File: src/rtl/atm_pkg.sv
// Shared types for the ATM session controller.
// Each state value is also the state nibble shown on the display.
package atm_pkg;

  typedef enum logic [3:0] {
    S_IDLE      = 4'd0,
    S_PIN       = 4'd1,
    S_MENU      = 4'd2,
    S_AMT_W     = 4'd3,
    S_AMT_D     = 4'd4,
    S_AUTH_FACE = 4'd5,
    S_AUTH_OTP  = 4'd6,
    S_DISPENSE  = 4'd7,
    S_DEPOSIT   = 4'd8,
    S_LOCKED    = 4'd9,
    S_STMT      = 4'd10
  } state_t;

  typedef enum logic [2:0] {
    ERR_NONE    = 3'd0,
    ERR_ZERO    = 3'd1,
    ERR_FUNDS   = 3'd2,
    ERR_LIMIT   = 3'd3,
    ERR_OVF     = 3'd4,
    ERR_OTP     = 3'd5,
    ERR_TIMEOUT = 3'd6,
    ERR_PIN     = 3'd7
  } err_t;

  localparam logic [3:0] KEY_WDR    = 4'h1;
  localparam logic [3:0] KEY_DEP    = 4'h2;
  localparam logic [3:0] KEY_STMT   = 4'h4;
  localparam logic [3:0] KEY_DIGMAX = 4'h9;
  localparam logic [3:0] KEY_CANCEL = 4'hF;

endpackage

File: src/rtl/atm_txn_log.sv
// Circular log of completed transactions, read back newest-first.
// Used only when ATM_MINI_STATEMENT_EN is defined.
module atm_txn_log #(
  parameter int AMT_W = 12,
  parameter int DEPTH = 4
) (
  input  logic         clk,
  input  logic         reset,
  input  logic         i_we,
  input  logic [AMT_W:0] i_wdata,
  input  logic         i_start,
  input  logic         i_rd,
  output logic         o_empty,
  output logic [AMT_W:0] o_entry,
  output logic         o_last
);
  localparam int AW = $clog2(DEPTH);
  localparam int CW = $clog2(DEPTH + 1);
  localparam logic [CW-1:0] FULL = CW'(DEPTH);

  logic [AMT_W:0] r_mem [DEPTH];
  logic [AW-1:0]  r_wp;
  logic [AW-1:0]  r_rp;
  logic [CW-1:0]  r_cnt;
  logic [CW-1:0]  r_rem;

  always_ff @(posedge clk) begin
    if (i_we) r_mem[r_wp] <= i_wdata;
  end

  always_ff @(posedge clk or posedge reset) begin
    if (reset) begin
      r_wp  <= '0;
      r_rp  <= '0;
      r_cnt <= '0;
      r_rem <= '0;
    end else begin
      if (i_we) begin
        r_wp <= r_wp + AW'(1);
        if (r_cnt != FULL) r_cnt <= r_cnt + CW'(1);
      end
      if (i_start) begin
        r_rp  <= r_wp - AW'(1);
        r_rem <= r_cnt;
      end else if (i_rd) begin
        r_rp  <= r_rp - AW'(1);
        r_rem <= r_rem - CW'(1);
      end
    end
  end

  assign o_empty = (r_cnt == '0);
  assign o_entry = r_mem[r_rp];
  assign o_last  = (r_rem == CW'(1));

endmodule

File: src/rtl/atm_session_controller.sv
// ATM session FSM: card, PIN lockout, menu, withdraw/deposit, step-up auth, timeout.
// Define ATM_MINI_STATEMENT_EN to add the mini-statement log and STMT readout.
module atm_session_controller
  import atm_pkg::*;
#(
  parameter int BAL_W         = 16,
  parameter int AMT_W         = 12,
  parameter int PIN_DIGITS    = 4,
  parameter int MAX_PIN_TRIES = 3,
  parameter int AUTH_THRESH   = 500,
  parameter int DAILY_LIMIT   = 1000,
  parameter int TIMEOUT_CYC   = 1024,
  parameter int LOG_DEPTH     = 4
) (
  input  logic                    clk,
  input  logic                    reset,
  input  logic                    card_inserted,
  input  logic [4*PIN_DIGITS-1:0] card_pin,
  input  logic [BAL_W-1:0]        card_balance,
  input  logic                    key_valid,
  input  logic [3:0]              key_in,
  input  logic                    amount_valid,
  input  logic [AMT_W-1:0]        amount_in,
  input  logic                    face_recognition_passed,
  input  logic                    otp_passed,
  input  logic                    otp_failed,
  input  logic                    dispense_ack,
  input  logic                    deposit_ack,
  output logic [7:0]              display_data,
  output logic [BAL_W-1:0]        balance,
  output logic                    dispense_cash,
  output logic                    deposit_cash,
  output logic [AMT_W-1:0]        txn_amount,
  output logic                    face_recognition_required,
  output logic                    otp_required,
  output logic                    invalid_pin_attempts_exceeded,
  output logic                    stmt_valid,
  output logic [AMT_W:0]          stmt_entry,
  output logic                    stmt_last
);
  localparam int PW  = 4 * PIN_DIGITS;
  localparam int DW  = $clog2(PIN_DIGITS + 1);
  localparam int TW  = $clog2(MAX_PIN_TRIES + 1);
  localparam int XW  = BAL_W + 1;
  localparam int TMW = $clog2(TIMEOUT_CYC);

  localparam logic [DW-1:0]  DIG_FULL = DW'(PIN_DIGITS);
  localparam logic [TW-1:0]  LAST_TRY = TW'(MAX_PIN_TRIES - 1);
  localparam logic [TMW-1:0] TMO_LAST = TMW'(TIMEOUT_CYC - 1);
  localparam logic [XW-1:0]  X_THR    = XW'(AUTH_THRESH);
  localparam logic [XW-1:0]  X_LIM    = XW'(DAILY_LIMIT);
  localparam logic [XW-1:0]  X_MAX    = {1'b0, {BAL_W{1'b1}}};

  state_t r_state, w_nxt;
  err_t   r_err, w_err;

  logic [PW-1:0]    r_card_pin;
  logic [PW-1:0]    r_digits;
  logic [DW-1:0]    r_dcnt;
  logic [TW-1:0]    r_tries;
  logic [BAL_W-1:0] r_bal;
  logic [BAL_W-1:0] r_sum;
  logic [AMT_W-1:0] r_amt;
  logic [TMW-1:0]   r_tmr;

  logic w_latch, w_shift, w_pin_clr, w_try_inc;
  logic w_amt_ld, w_wdr_done, w_dep_done;
  logic w_evt, w_tmr_on, w_tmo;
  logic [XW-1:0]    w_amt_x, w_bal_x, w_sum_x;
  logic [BAL_W-1:0] w_amt_b;

`ifdef ATM_MINI_STATEMENT_EN
  logic w_stmt_go, w_log_empty, w_log_last;
  logic [AMT_W:0] w_log_entry;
`endif

  assign w_amt_x = XW'(amount_in);
  assign w_bal_x = XW'(r_bal);
  assign w_sum_x = XW'(r_sum);
  assign w_amt_b = BAL_W'(r_amt);

  assign w_evt = key_valid | amount_valid | face_recognition_passed |
                 otp_passed | otp_failed | dispense_ack | deposit_ack;

  // Mechanics own the timing while cash is moving.
  assign w_tmr_on = (r_state != S_IDLE) && (r_state != S_LOCKED) &&
                    (r_state != S_DISPENSE) && (r_state != S_DEPOSIT);
  assign w_tmo = w_tmr_on && !w_evt && (r_tmr == TMO_LAST);

  always_comb begin
    w_nxt      = r_state;
    w_err      = r_err;
    w_latch    = 1'b0;
    w_shift    = 1'b0;
    w_pin_clr  = 1'b0;
    w_try_inc  = 1'b0;
    w_amt_ld   = 1'b0;
    w_wdr_done = 1'b0;
    w_dep_done = 1'b0;
`ifdef ATM_MINI_STATEMENT_EN
    w_stmt_go  = 1'b0;
`endif
    if (key_valid || amount_valid) w_err = ERR_NONE;
    if (r_state != S_IDLE && !card_inserted) begin
      w_nxt = S_IDLE;
    end else if (w_tmo) begin
      w_nxt = S_IDLE;
      w_err = ERR_TIMEOUT;
    end else begin
      unique case (r_state)
        S_IDLE: if (card_inserted) begin
          w_nxt   = S_PIN;
          w_latch = 1'b1;
        end
        S_PIN: if (r_dcnt == DIG_FULL) begin
          if (r_digits == r_card_pin) begin
            w_nxt = S_MENU;
          end else begin
            w_err     = ERR_PIN;
            w_pin_clr = 1'b1;
            w_try_inc = 1'b1;
            if (r_tries == LAST_TRY) w_nxt = S_LOCKED;
          end
        end else if (key_valid) begin
          if (key_in == KEY_CANCEL) w_nxt = S_IDLE;
          else if (key_in <= KEY_DIGMAX) w_shift = 1'b1;
        end
        S_MENU: if (key_valid) begin
          unique case (1'b1)
            key_in == KEY_WDR:    w_nxt = S_AMT_W;
            key_in == KEY_DEP:    w_nxt = S_AMT_D;
            key_in == KEY_CANCEL: w_nxt = S_IDLE;
`ifdef ATM_MINI_STATEMENT_EN
            key_in == KEY_STMT && !w_log_empty: begin
              w_nxt     = S_STMT;
              w_stmt_go = 1'b1;
            end
`endif
            default: ;
          endcase
        end
        S_AMT_W: if (amount_valid) begin
          w_nxt    = S_MENU;
          w_amt_ld = 1'b1;
          if (amount_in == '0) w_err = ERR_ZERO;
          else if (w_amt_x > w_bal_x) w_err = ERR_FUNDS;
          else if (w_sum_x + w_amt_x > X_LIM) w_err = ERR_LIMIT;
          else if (w_amt_x > X_THR) w_nxt = S_AUTH_FACE;
          else w_nxt = S_DISPENSE;
        end
        S_AMT_D: if (amount_valid) begin
          w_nxt    = S_MENU;
          w_amt_ld = 1'b1;
          if (amount_in == '0) w_err = ERR_ZERO;
          else if (w_bal_x + w_amt_x > X_MAX) w_err = ERR_OVF;
          else w_nxt = S_DEPOSIT;
        end
        S_AUTH_FACE: if (face_recognition_passed) w_nxt = S_AUTH_OTP;
        S_AUTH_OTP: begin
          if (otp_passed) begin
            w_nxt = S_DISPENSE;
          end else if (otp_failed) begin
            w_nxt = S_MENU;
            w_err = ERR_OTP;
          end
        end
        S_DISPENSE: if (dispense_ack) begin
          w_nxt      = S_MENU;
          w_wdr_done = 1'b1;
        end
        S_DEPOSIT: if (deposit_ack) begin
          w_nxt      = S_MENU;
          w_dep_done = 1'b1;
        end
`ifdef ATM_MINI_STATEMENT_EN
        S_STMT: if (w_log_last) w_nxt = S_MENU;
`endif
        default: ;
      endcase
    end
  end

  always_ff @(posedge clk or posedge reset) begin
    if (reset) begin
      r_state <= S_IDLE;
      r_err   <= ERR_NONE;
    end else begin
      r_state <= w_nxt;
      r_err   <= w_err;
    end
  end

  always_ff @(posedge clk or posedge reset) begin
    if (reset) r_tmr <= '0;
    else if (!w_tmr_on || w_evt) r_tmr <= '0;
    else r_tmr <= r_tmr + TMW'(1);
  end

  always_ff @(posedge clk or posedge reset) begin
    if (reset) begin
      r_card_pin <= '0;
      r_digits   <= '0;
      r_dcnt     <= '0;
      r_tries    <= '0;
      r_bal      <= '0;
      r_sum      <= '0;
      r_amt      <= '0;
    end else begin
      if (w_latch) begin
        r_card_pin <= card_pin;
        r_bal      <= card_balance;
        r_tries    <= '0;
        r_sum      <= '0;
        r_digits   <= '0;
        r_dcnt     <= '0;
      end
      if (w_shift) begin
        r_digits <= PW'({r_digits, key_in});
        r_dcnt   <= r_dcnt + DW'(1);
      end
      if (w_pin_clr) begin
        r_digits <= '0;
        r_dcnt   <= '0;
      end
      if (w_try_inc) r_tries <= r_tries + TW'(1);
      if (w_amt_ld) r_amt <= amount_in;
      if (w_wdr_done) begin
        r_bal <= r_bal - w_amt_b;
        r_sum <= r_sum + w_amt_b;
      end
      if (w_dep_done) r_bal <= r_bal + w_amt_b;
    end
  end

  assign display_data  = {1'b0, r_err, r_state};
  assign balance       = r_bal;
  assign txn_amount    = r_amt;
  assign dispense_cash = (r_state == S_DISPENSE);
  assign deposit_cash  = (r_state == S_DEPOSIT);
  assign face_recognition_required     = (r_state == S_AUTH_FACE);
  assign otp_required                  = (r_state == S_AUTH_OTP);
  assign invalid_pin_attempts_exceeded = (r_state == S_LOCKED);

`ifdef ATM_MINI_STATEMENT_EN
  atm_txn_log #(
    .AMT_W (AMT_W),
    .DEPTH (LOG_DEPTH)
  ) u_log (
    .clk     (clk),
    .reset   (reset),
    .i_we    (w_wdr_done | w_dep_done),
    .i_wdata ({w_dep_done, r_amt}),
    .i_start (w_stmt_go),
    .i_rd    (r_state == S_STMT),
    .o_empty (w_log_empty),
    .o_entry (w_log_entry),
    .o_last  (w_log_last)
  );

  assign stmt_valid = (r_state == S_STMT);
  assign stmt_entry = stmt_valid ? w_log_entry : '0;
  assign stmt_last  = stmt_valid & w_log_last;
`else
  assign stmt_valid = 1'b0;
  assign stmt_entry = '0;
  assign stmt_last  = 1'b0;
`endif

endmodule

File: config.mk
export PLATFORM = asap7
export DESIGN_NAME = atm_session_controller
export DESIGN_NICKNAME = d
export VERILOG_FILES = /design/src/rtl/atm_pkg.sv /design/src/rtl/atm_txn_log.sv /design/src/rtl/atm_session_controller.sv
export SDC_FILE = /design/constraint.sdc
export NUM_CORES = 1
export LEC_CHECK = 0
export ABC_AREA = 1
export BUFFER_PORTS_ARGS = -buffer_cell BUFx2_ASAP7_75t_R
export CAP_MARGIN = 10
export CORE_ASPECT_RATIO = 0.75
export CORE_MARGIN = 1
export CORE_UTILIZATION = 54
export CORNER = TC
export DETAILED_ROUTE_END_ITERATION = 10
export PLACE_DENSITY_LB_ADDON = 0.05
export SLEW_MARGIN = 15
export SYNTH_ARGS = -nofsm -noshare
export SYNTH_HDL_FRONTEND = slang
export SYNTH_SLANG_ARGS = --single-unit
File: constraint.sdc
# times in ps, capacitances in fF
create_clock -name clk -period 760 [get_ports clk]
set_input_delay 152 -clock clk [delete_from_list [all_inputs] [get_ports clk]]
set_output_delay 152 -clock clk [all_outputs]
set_load 1 [all_outputs]
-- Word level (Yosys, flattened, before mapping)
Index checks and enable logic that the tools add are counted.
- register bits after elaboration: 98
- latch bits: 0
- memory bits (writable): 0
- bits in read-only memories: 0
- input port bits: 58
- output and inout port bits: 56
- logic and storage cells: 161
- memories: 0
- add/sub/neg operators: 8
- $mul: 0
- div/mod/pow operators: 0
- magnitude comparators: 5
- equality and inequality tests: 31
- shift operators: 0
- multiplexer cells: 80
- bitwise operators: 6
- reduce and logical (&&, ||, !) cells: 21
- operator list (kind ; count):
    $mux 16 ; 7
    $mux 4 ; 18
    $mux 3 ; 20
    $pmux 4 s9 ; 1
    $add 16x12->17 ; 2
    $add 16x12->16 ; 2
    $mux 1 ; 28
    $ne 4x4->1 const B ; 6
    $gt 17x10->1 const B ; 1
    $gt 17x16->1 const B ; 1
    $eq 16x16->1 ; 1
    $eq 4x3->1 const B ; 4
    $gt 12x16->1 ; 1
    $sub 16x12->16 ; 1
    $reduce_and 13->1 ; 1
    $eq 4x2->1 const B ; 3
    $eq 4x4->1 const B ; 3
    $gt 12x9->1 const B ; 1
    $logic_not 12->1 ; 1
    $ne 4x2->1 const B ; 3
    $ne 6x6->1 const B ; 2
    $pmux 3 s4 ; 1
    $pmux 4 s3 ; 1
    $reduce_bool 11->1 ; 1
    22 further kinds ; 41

-- Depth between registers and ports, before layout
Gate-level depths: netlist of run 1.
- depth in word-level cells: 14
- gate-level depth with buffers: 24
- depth with buffers taken out: 24

-- Worst setup path before layout of run 1
No wires, ideal clock.
- path type: register to register
- start point: register r_bal[1] (netlist: balance[1])
- end point: register r_bal[15] (netlist: balance[15])
- library setup time: 22.3 ps
- data arrival time: 594.2 ps
- required time: 737.7 ps
- setup slack: 143.5 ps
- stages on the path, launching flop included: 25
- buffers on the path: 0
- clock period less this slack: 616.5 ps
- path through: DFFASRHQNx1 INVx1 FAx1 INVx1 FAx1 INVx1 FAx1 INVx1 FAx1 INVx1 AND3x1 NOR2x1 OA21x2 OA21x2 OR2x2 AO21x1 OA21x2 FAx1 NAND2x1 NOR2x1 AND2x2 AO21x1 AO21x1 OA211x2 AOI21x1
- word-level cells in the longest chain between the ends: 3
- elaborated cells on any way between the ends: 4
- classes of those cells: add/sub (2); mux (2)
- ends and longest elaborated chain (element ; line ; source):
    start: declaration ; atm_session_controller.sv:61 ; logic [BAL_W-1:0] r_bal;
    start signal: assignment ; atm_session_controller.sv:211 ; r_bal <= card_balance;
    start signal: assignment ; atm_session_controller.sv:228 ; r_bal <= r_bal - w_amt_b;
    start signal: assignment ; atm_session_controller.sv:231 ; if (w_dep_done) r_bal <= r_bal + w_amt_b;
    $sub 16x12->16 ; atm_session_controller.sv:228 ;
    $mux 16 ; atm_session_controller.sv:227 ; if (w_wdr_done) begin
    $mux 16 (*) ; atm_session_controller.sv:231 ;
Every way passes the cells marked *; elsewhere a longest branch is shown, timed or not.
A chain may end at the register's enable or synchronous reset.

-- Worst setup path after layout of run 1
Same ends and word-level chain as after synthesis.

==> reports/qor.yml, run 1 <==
placed_cell_area_um2: 139
first_pass_iters: 3
clock_skew_ps: 9.47
vias: 9422
p_per_area_mw_per_mm2: 5650
use_m4: 0.0260
yosys_warnings: 1
die_x_um: 19.8
grtUsagem2: 0.300
avgSynthCellArea_um2: 0.122
dieArea_um2: 305
rsz0062_at_grt: "false"
netlist_area_um2: 129
slew_viol_final: 0
path_cells: "INVx1, FAx1, INVx1, FAx1, INVx1, FAx1, INVx1, FAx1, INVx1, AND3x1, NOR2x1, OA21x2, OA21x2, OR2x2, AO21x1, OA21x2, FAx1, NAND2x1, NOR2x1, AND2x2, AO21x1, AO21x1, OA211x2, AOI21x1"
fin_util: 0.600
max_cap_violations: 0
min_period_ps: 672
hold_buffers: 0
seq_area_frac_synth: 0.289
synth.cells.most_frequent: "156 x INVx1, 127 x NOR2x1, 98 x DFFASRHQNx1, 97 x NAND2x1, 84 x AO21x1"
grt_usage: 0.111
crit_arrival_ps: 726
synth_seq_cells: 98
floorplan.core_area_um2: 235
p_seq_frac: 0.300
cts.sinks: 98
worst_pin_slew_ps: 209
cts_tree: "built"
post-route-period-util: 0.885
switching_share: 0.467
yosys.area.top_type: "DFFASRHQNx1"
layout-drive-gt1-share: 0.247
drt_iter0_drc: 204
routedWlPerCell_um: 2.09
grtUsagem3: 0.197
wirelength_um: 2750
crit_path_max_fanout: 5
vias_per_cell: 7.17
synth_area_leaders: "DFFASRHQNx1 29%, NOR2x1 8.6%, NAND2x1 6.6%"
gp_congestion: 0.600
synthFlopType: "DFFASRHQNx1"
reg2reg_setup_slack_ps: 88
p_clk_frac: 0.120
comb_power_share: 0.580
startpoint_type: "register"
synth.most_common_cell: "INVx1"
fillerInstances: 1407
synth_top_area_share: 0.289
h-tree-depth: 3
busiest_layer: "M2"
relSlewSlack: 0.348
initial_core_util: 0.548
clk_pin_slew_ps: 35
synth.distinct_cells: 46
area.growth.synth_to_final_pct: 9.49
irDropWorstVdd_mv: 1.68
hpwlAfterDp_um: 2200
drc: 0
cts_resized: 0
hold_viol_final: 0
detail-route-antenna-nets: 0
fmax_mhz: 1490
grt_pass1_wl_um: 4280
cts_buffers: 9
path_class: "reg -> reg"
async_reset_ff_frac: 1.00
outcome: "complete, no violations"
switching_power_w: 0.000372
finalSetupViolCount: 0
antennaDiodeCount: 0
clock_path_buffers: 2
portBuffers: 97
hold_class: "reg -> reg"
postCtsSetupRepairBufs: 0
grt_pass1_vias: 8407
die_y_um: 15.4
stdcell_area_um2: 141
fin_nets: 1282
critPathSlowestCell: "DFFASRHQNx1"
globalRoute.totalOverflow: 0
syn_inst: 1053
cp_slowest_stage_delay_ps: 86
fin_setup_tns_ps: 0
clock_latency_ps: 74
intPower_w: 0.000425
grt_max_degree: 58
io_pins: 114
worstPathRequired_ps: 814
p_leak_nw: 101
rows: 49
cts-root-buf: "BUFx4"
worstSetupEndpointType: "register"
[routing by layer]
layer | part of all wire | wire length, um
M2 | 0.43 | 1190
M6 | 0 | 0
M5 | 0.027 | 74
M7 | 0 | 0
M4 | 0.11 | 292
M3 | 0.43 | 1190
[power by group through the flow]
stage                Clock, W  Combinational, W  Sequential [W]
floorplan                   0          0.000426        0.000217
global placement            0          0.000459        0.000242
detailed placement          0          0.000461        0.000243
CTS                 0.0000965          0.000463        0.000239
global route         0.000100          0.000484        0.000243
finish              0.0000955          0.000462        0.000239
[critical path, delay by kind of cell, from the launching register on]
kind,cells,cell delay (ps)
AOI/OAI and AO/OA,8,176
adders and majority gates,5,143
buffers and inverters,5,114
DFF,1,86
and+or+nand+nor,6,133
[flip-flops by register name, indices dropped and copies added, names as in the netlist]
signal and count:
balance 16, r_card_pin 16, r_dcnt 3, r_digits 16, r_err 3, r_state 4
r_sum 16, r_tmr 10, r_tries 2, txn_amount 12
[through the flow]
step / cells / hold slack [ps] / worst slack (ps) / power (W)
after floorplan: 1165 / 57.4 / 143 / 0.000643
after global placement: 1299 / 59.3 / 108 / 0.000701
after detailed placement: 1299 / 60.0 / 99.3 / 0.000704
after CTS: 1315 / 58.6 / 93.7 / 0.000798
after global routing: 1315 / 60.2 / 64.8 / 0.000828
final: 1315 / 58.4 / 87.6 / 0.000797
[final timing paths]
check                                    startpoint  depth (start not counted)                    endpoint
max                          balance[1]$_DFFE_PP0P_                         24     balance[15]$_DFFE_PP0P_
min                        r_digits[13]$_DFFE_PP0P_                          1    r_digits[13]$_DFFE_PP0P_
max reg2reg                  balance[1]$_DFFE_PP0P_                         24     balance[15]$_DFFE_PP0P_
min reg2reg                r_digits[13]$_DFFE_PP0P_                          1    r_digits[13]$_DFFE_PP0P_
max in group asynchronous                     reset                          3          r_tmr[0]$_DFF_PP0_
min in group asynchronous                     reset                          2  r_card_pin[12]$_DFFE_PP0P_
[logic make-up (layout without fill, tap and decap cells)]
kind of cell             after synthesis  count (layout)  share of synthesized area
AO/OA/AOI/OAI                        273             273                      0.237
XOR/XNOR                              73              73                     0.0910
adder cells (fa/ha/maj)               21              21                     0.0282
buffers and inverters                231             283                     0.0980
flip-flops                            98              98                      0.289
other                                  2             114                   0.000680
AND/OR/NAND/NOR                      355             355                      0.257
[layout by cell type, fill, tap and decap left out, drive strengths merged, types with 5 or more instances in the layout]
master and n:
MAJ 9, AO32 9, TIEHI 98, OAI22 32, DFFASRHQN 98, OR3 20, AO21 84, OA21 33
AND3 37, AND2 36, INV 172, NAND2 101, TIELO 16, OR4 5, FA 12, XNOR2 32
AO22 8, AND4 6, NOR2 129, XOR2 41, OAI21 47, AOI21 44, BUF 109, AOI22 5
NAND3 9
[area by class of cell]
cell class | instances | area, um2 | area share
multi-input combinational | 722 | 78.8 | 0.560
inverter | 167 | 7.55 | 0.0536
clock buffer | 9 | 0.919 | 0.00652
tie | 114 | 4.99 | 0.0354
timing repair buffer | 100 | 7.33 | 0.0520
clock inverter | 7 | 1.27 | 0.00900
sequential | 98 | 37.1 | 0.264
tap | 98 | 2.86 | 0.0203
(Power assumes the default switching activity.)
==> run 2, diff against run 1 <==
Settings changed: CORE_UTILIZATION 54 to 32.
==> run 2 against run 1 <==
Cell area grew 1.2%; register-to-register slack improved by 4 ps; non-clock buffer count grew 2; critical endpoint unchanged; flip-flop and latch count unchanged; final cell count up 2.4%; utilization fell by 24 points; fmax rose by 0.62%; setup slack improved by 4.2 ps; routed wire length rose by 16%; die area rose by 60%; clock skew shrank 4.8 ps; critical path type unchanged; via count down 0.56%.
==> reports/qor.yml, run 2 (synthesis gave the netlist of run 1 again) <==
clock_latency_ps: 60  # was 74 ps
cts-root-buf: "BUFx8"  # was BUFx4
cts_buffers: 9  # unchanged
reg2reg_setup_slack_ps: 92  # was 88 ps
hpwlAfterDp_um: 2540  # was 2200 um
fin_nets: 1284  # was 1282
cts.sinks: 98  # unchanged
p_seq_frac: 0.293  # was 0.300
p_leak_nw: 102  # was 101 nW
slew_viol_final: 0  # unchanged
irDropWorstVdd_mv: 1.39  # was 1.68 mV
r2r_start: "balance[1]$_DFFE_PP0P_"  # unchanged
globalRoute.totalOverflow: 0  # unchanged
drt_iter0_drc: 133  # was 204
hold_buffers: 0  # unchanged
fmax_mhz: 1500  # was 1490 MHz
stdcell_area_um2: 143  # was 141 um2
p_clk_frac: 0.142  # was 0.120
post-route-period-util: 0.879  # was 0.885
die_x_um: 25.2  # was 19.8 um
reg2reg_depth: 24  # unchanged
wirelength_um: 3190  # was 2750 um
switching_share: 0.454  # was 0.467
cts_resized: 0  # unchanged
min_period_ps: 668  # was 672 ps
h-tree-depth: 3  # unchanged
portBuffers: 97  # unchanged
routedWlPerCell_um: 2.37  # was 2.09 um
rows: 64  # was 49
finalSetupViolCount: 0  # unchanged
cts_tree: "built"  # unchanged
drc: 0  # unchanged
gp_congestion: 0.556  # was 0.600
clock_path_buffers: 2  # unchanged
first_pass_iters: 3  # unchanged
crit_arrival_ps: 710  # was 726 ps
cp-endpoint: "balance[15]$_DFFE_PP0P_"  # unchanged
relSlewSlack: 0.376  # was 0.348
final_common_cell: "INVx1"  # unchanged
grt_pass1_vias: 8470  # was 8407
p_per_area_mw_per_mm2: 5740  # was 5650 mW/mm2
path_class: "reg -> reg"  # unchanged
initial_core_util: 0.322  # was 0.548
grt_usage: 0.0808  # was 0.111
cp-startpoint: "balance[1]$_DFFE_PP0P_"  # unchanged
vias_per_cell: 6.96  # was 7.17
startpoint_type: "register"  # unchanged
antennaDiodeCount: 0  # unchanged
worstSetupEndpointType: "register"  # unchanged
rsz0062_at_grt: "false"  # unchanged
dieArea_um2: 487  # was 305 um2
crit_path_max_fanout: 5  # unchanged
postCtsSetupRepairBufs: 0  # unchanged
clk_pin_slew_ps: 22  # was 35 ps
fin_util: 0.357  # was 0.600
hold_viol_final: 0  # unchanged
io_pins: 114  # unchanged
comb_power_share: 0.566  # was 0.580
fin_setup_tns_ps: 0  # unchanged
placed_cell_area_um2: 140  # was 139 um2
vias: 9369  # was 9422
switching_power_w: 0.000372  # about the same
worstPathRequired_ps: 802  # was 814 ps
clock_skew_ps: 4.66  # was 9.47 ps
max_cap_violations: 0  # unchanged
die_y_um: 19.4  # was 15.4 um
outcome: "complete, no violations"  # unchanged
p_total_w: 0.000819  # was 0.000797 W
layout-drive-gt1-share: 0.249  # was 0.247
worst_pin_slew_ps: 200  # was 209 ps
worstReg2RegEnd: "balance[15]$_DFFE_PP0P_"  # unchanged
hold_class: "reg -> reg"  # unchanged
grt_pass1_wl_um: 4790  # was 4280 um
intPower_w: 0.000447  # was 0.000425 W
final_cell_mix: "155 x INVx1, 127 x NOR2x1, 98 x DFFASRHQNx1, 98 x TIEHIx1"  # unchanged
floorplan.core_area_um2: 399  # was 235 um2
area.growth.synth_to_final_pct: 10.9  # was 9.49%
grt_max_degree: 63  # was 58
detail-route-antenna-nets: 0  # unchanged
[run 2: how the worst min path moves through the flow]
stage | startpoint | end | slack (ps) | depth (start not counted)
6_report | r_digits[15]$_DFFE_PP0P_ | r_digits[15]$_DFFE_PP0P_ | 59 | 1
5_1_grt | r_digits[12]$_DFFE_PP0P_ | r_digits[12]$_DFFE_PP0P_ | 61 | 1
4_1_cts | r_digits[15]$_DFFE_PP0P_ | r_digits[15]$_DFFE_PP0P_ | 59 | 1
3_5_place_dp | r_digits[15]$_DFFE_PP0P_ | r_digits[15]$_DFFE_PP0P_ | 60 | 1
3_3_place_gp | r_digits[15]$_DFFE_PP0P_ | r_digits[15]$_DFFE_PP0P_ | 59 | 1
2_1_floorplan | r_digits[15]$_DFFE_PP0P_ | r_digits[15]$_DFFE_PP0P_ | 57 | 1
[run 2: cell type report]
cell class                      count  area (um2)
Tap cell                          128        3.73
Clock buffer                       10        1.75
Timing Repair Buffer              102        7.51
Clock inverter                      6        1.14
Inverter                          167        7.55
Tie cell                          114        4.99
Fill cell                        2084         257
Sequential cell                    98        37.1
Multi-Input combinational cell    722        78.8
[run 2: per-stage QoR]
stage | cells | hold WS, ps | worst slack, ps
after floorplan | 1165 | 57.4 | 143
after global placement | 1331 | 59.2 | 102
after detailed placement | 1331 | 59.6 | 96.5
after CTS | 1347 | 59.3 | 93.1
after global routing | 1347 | 60.8 | 63.2
final | 1347 | 58.8 | 91.8
[run 2: power by group through the flow]
| stage | clock (W) | sequential [W] | combinational (W) |
|---|---|---|---|
| 3_3_place_gp | 0 | 0.000244 | 0.000468 |
| 3_5_place_dp | 0 | 0.000244 | 0.000466 |
| 4_1_cts | 0.000120 | 0.000240 | 0.000467 |
| 2_1_floorplan | 0 | 0.000217 | 0.000426 |
| 6_report | 0.000116 | 0.000240 | 0.000463 |
| 5_1_grt | 0.000124 | 0.000245 | 0.000489 |
[run 2: layer usage]
metal	track usage	wire length, um	vias to the layer above
M3	0.143	1370	326
M7	0	0	-
M1	-	-	3577
M2	0.214	1570	5361
M6	0	0	2
M4	0.0209	156	101
M5	0.0166	92	2
[run 2: worst max-delay path, cell delays in order (launching register included)]
cell,delay [ps]
DFFASRHQNx1,81
INVx1,35
FAx1,33
INVx1,19
FAx1,23
INVx1,19
FAx1,23
INVx1,24
FAx1,34
INVx1,14
AND3x1,20
NOR2x1,15
OA21x2,25
OA21x2,22
OR2x2,21
AO21x1,19
OA21x2,24
FAx1,28
NAND2x1,34
NOR2x1,18
AND2x2,26
AO21x1,21
AO21x1,22
OA211x2,36
AOI21x1,12
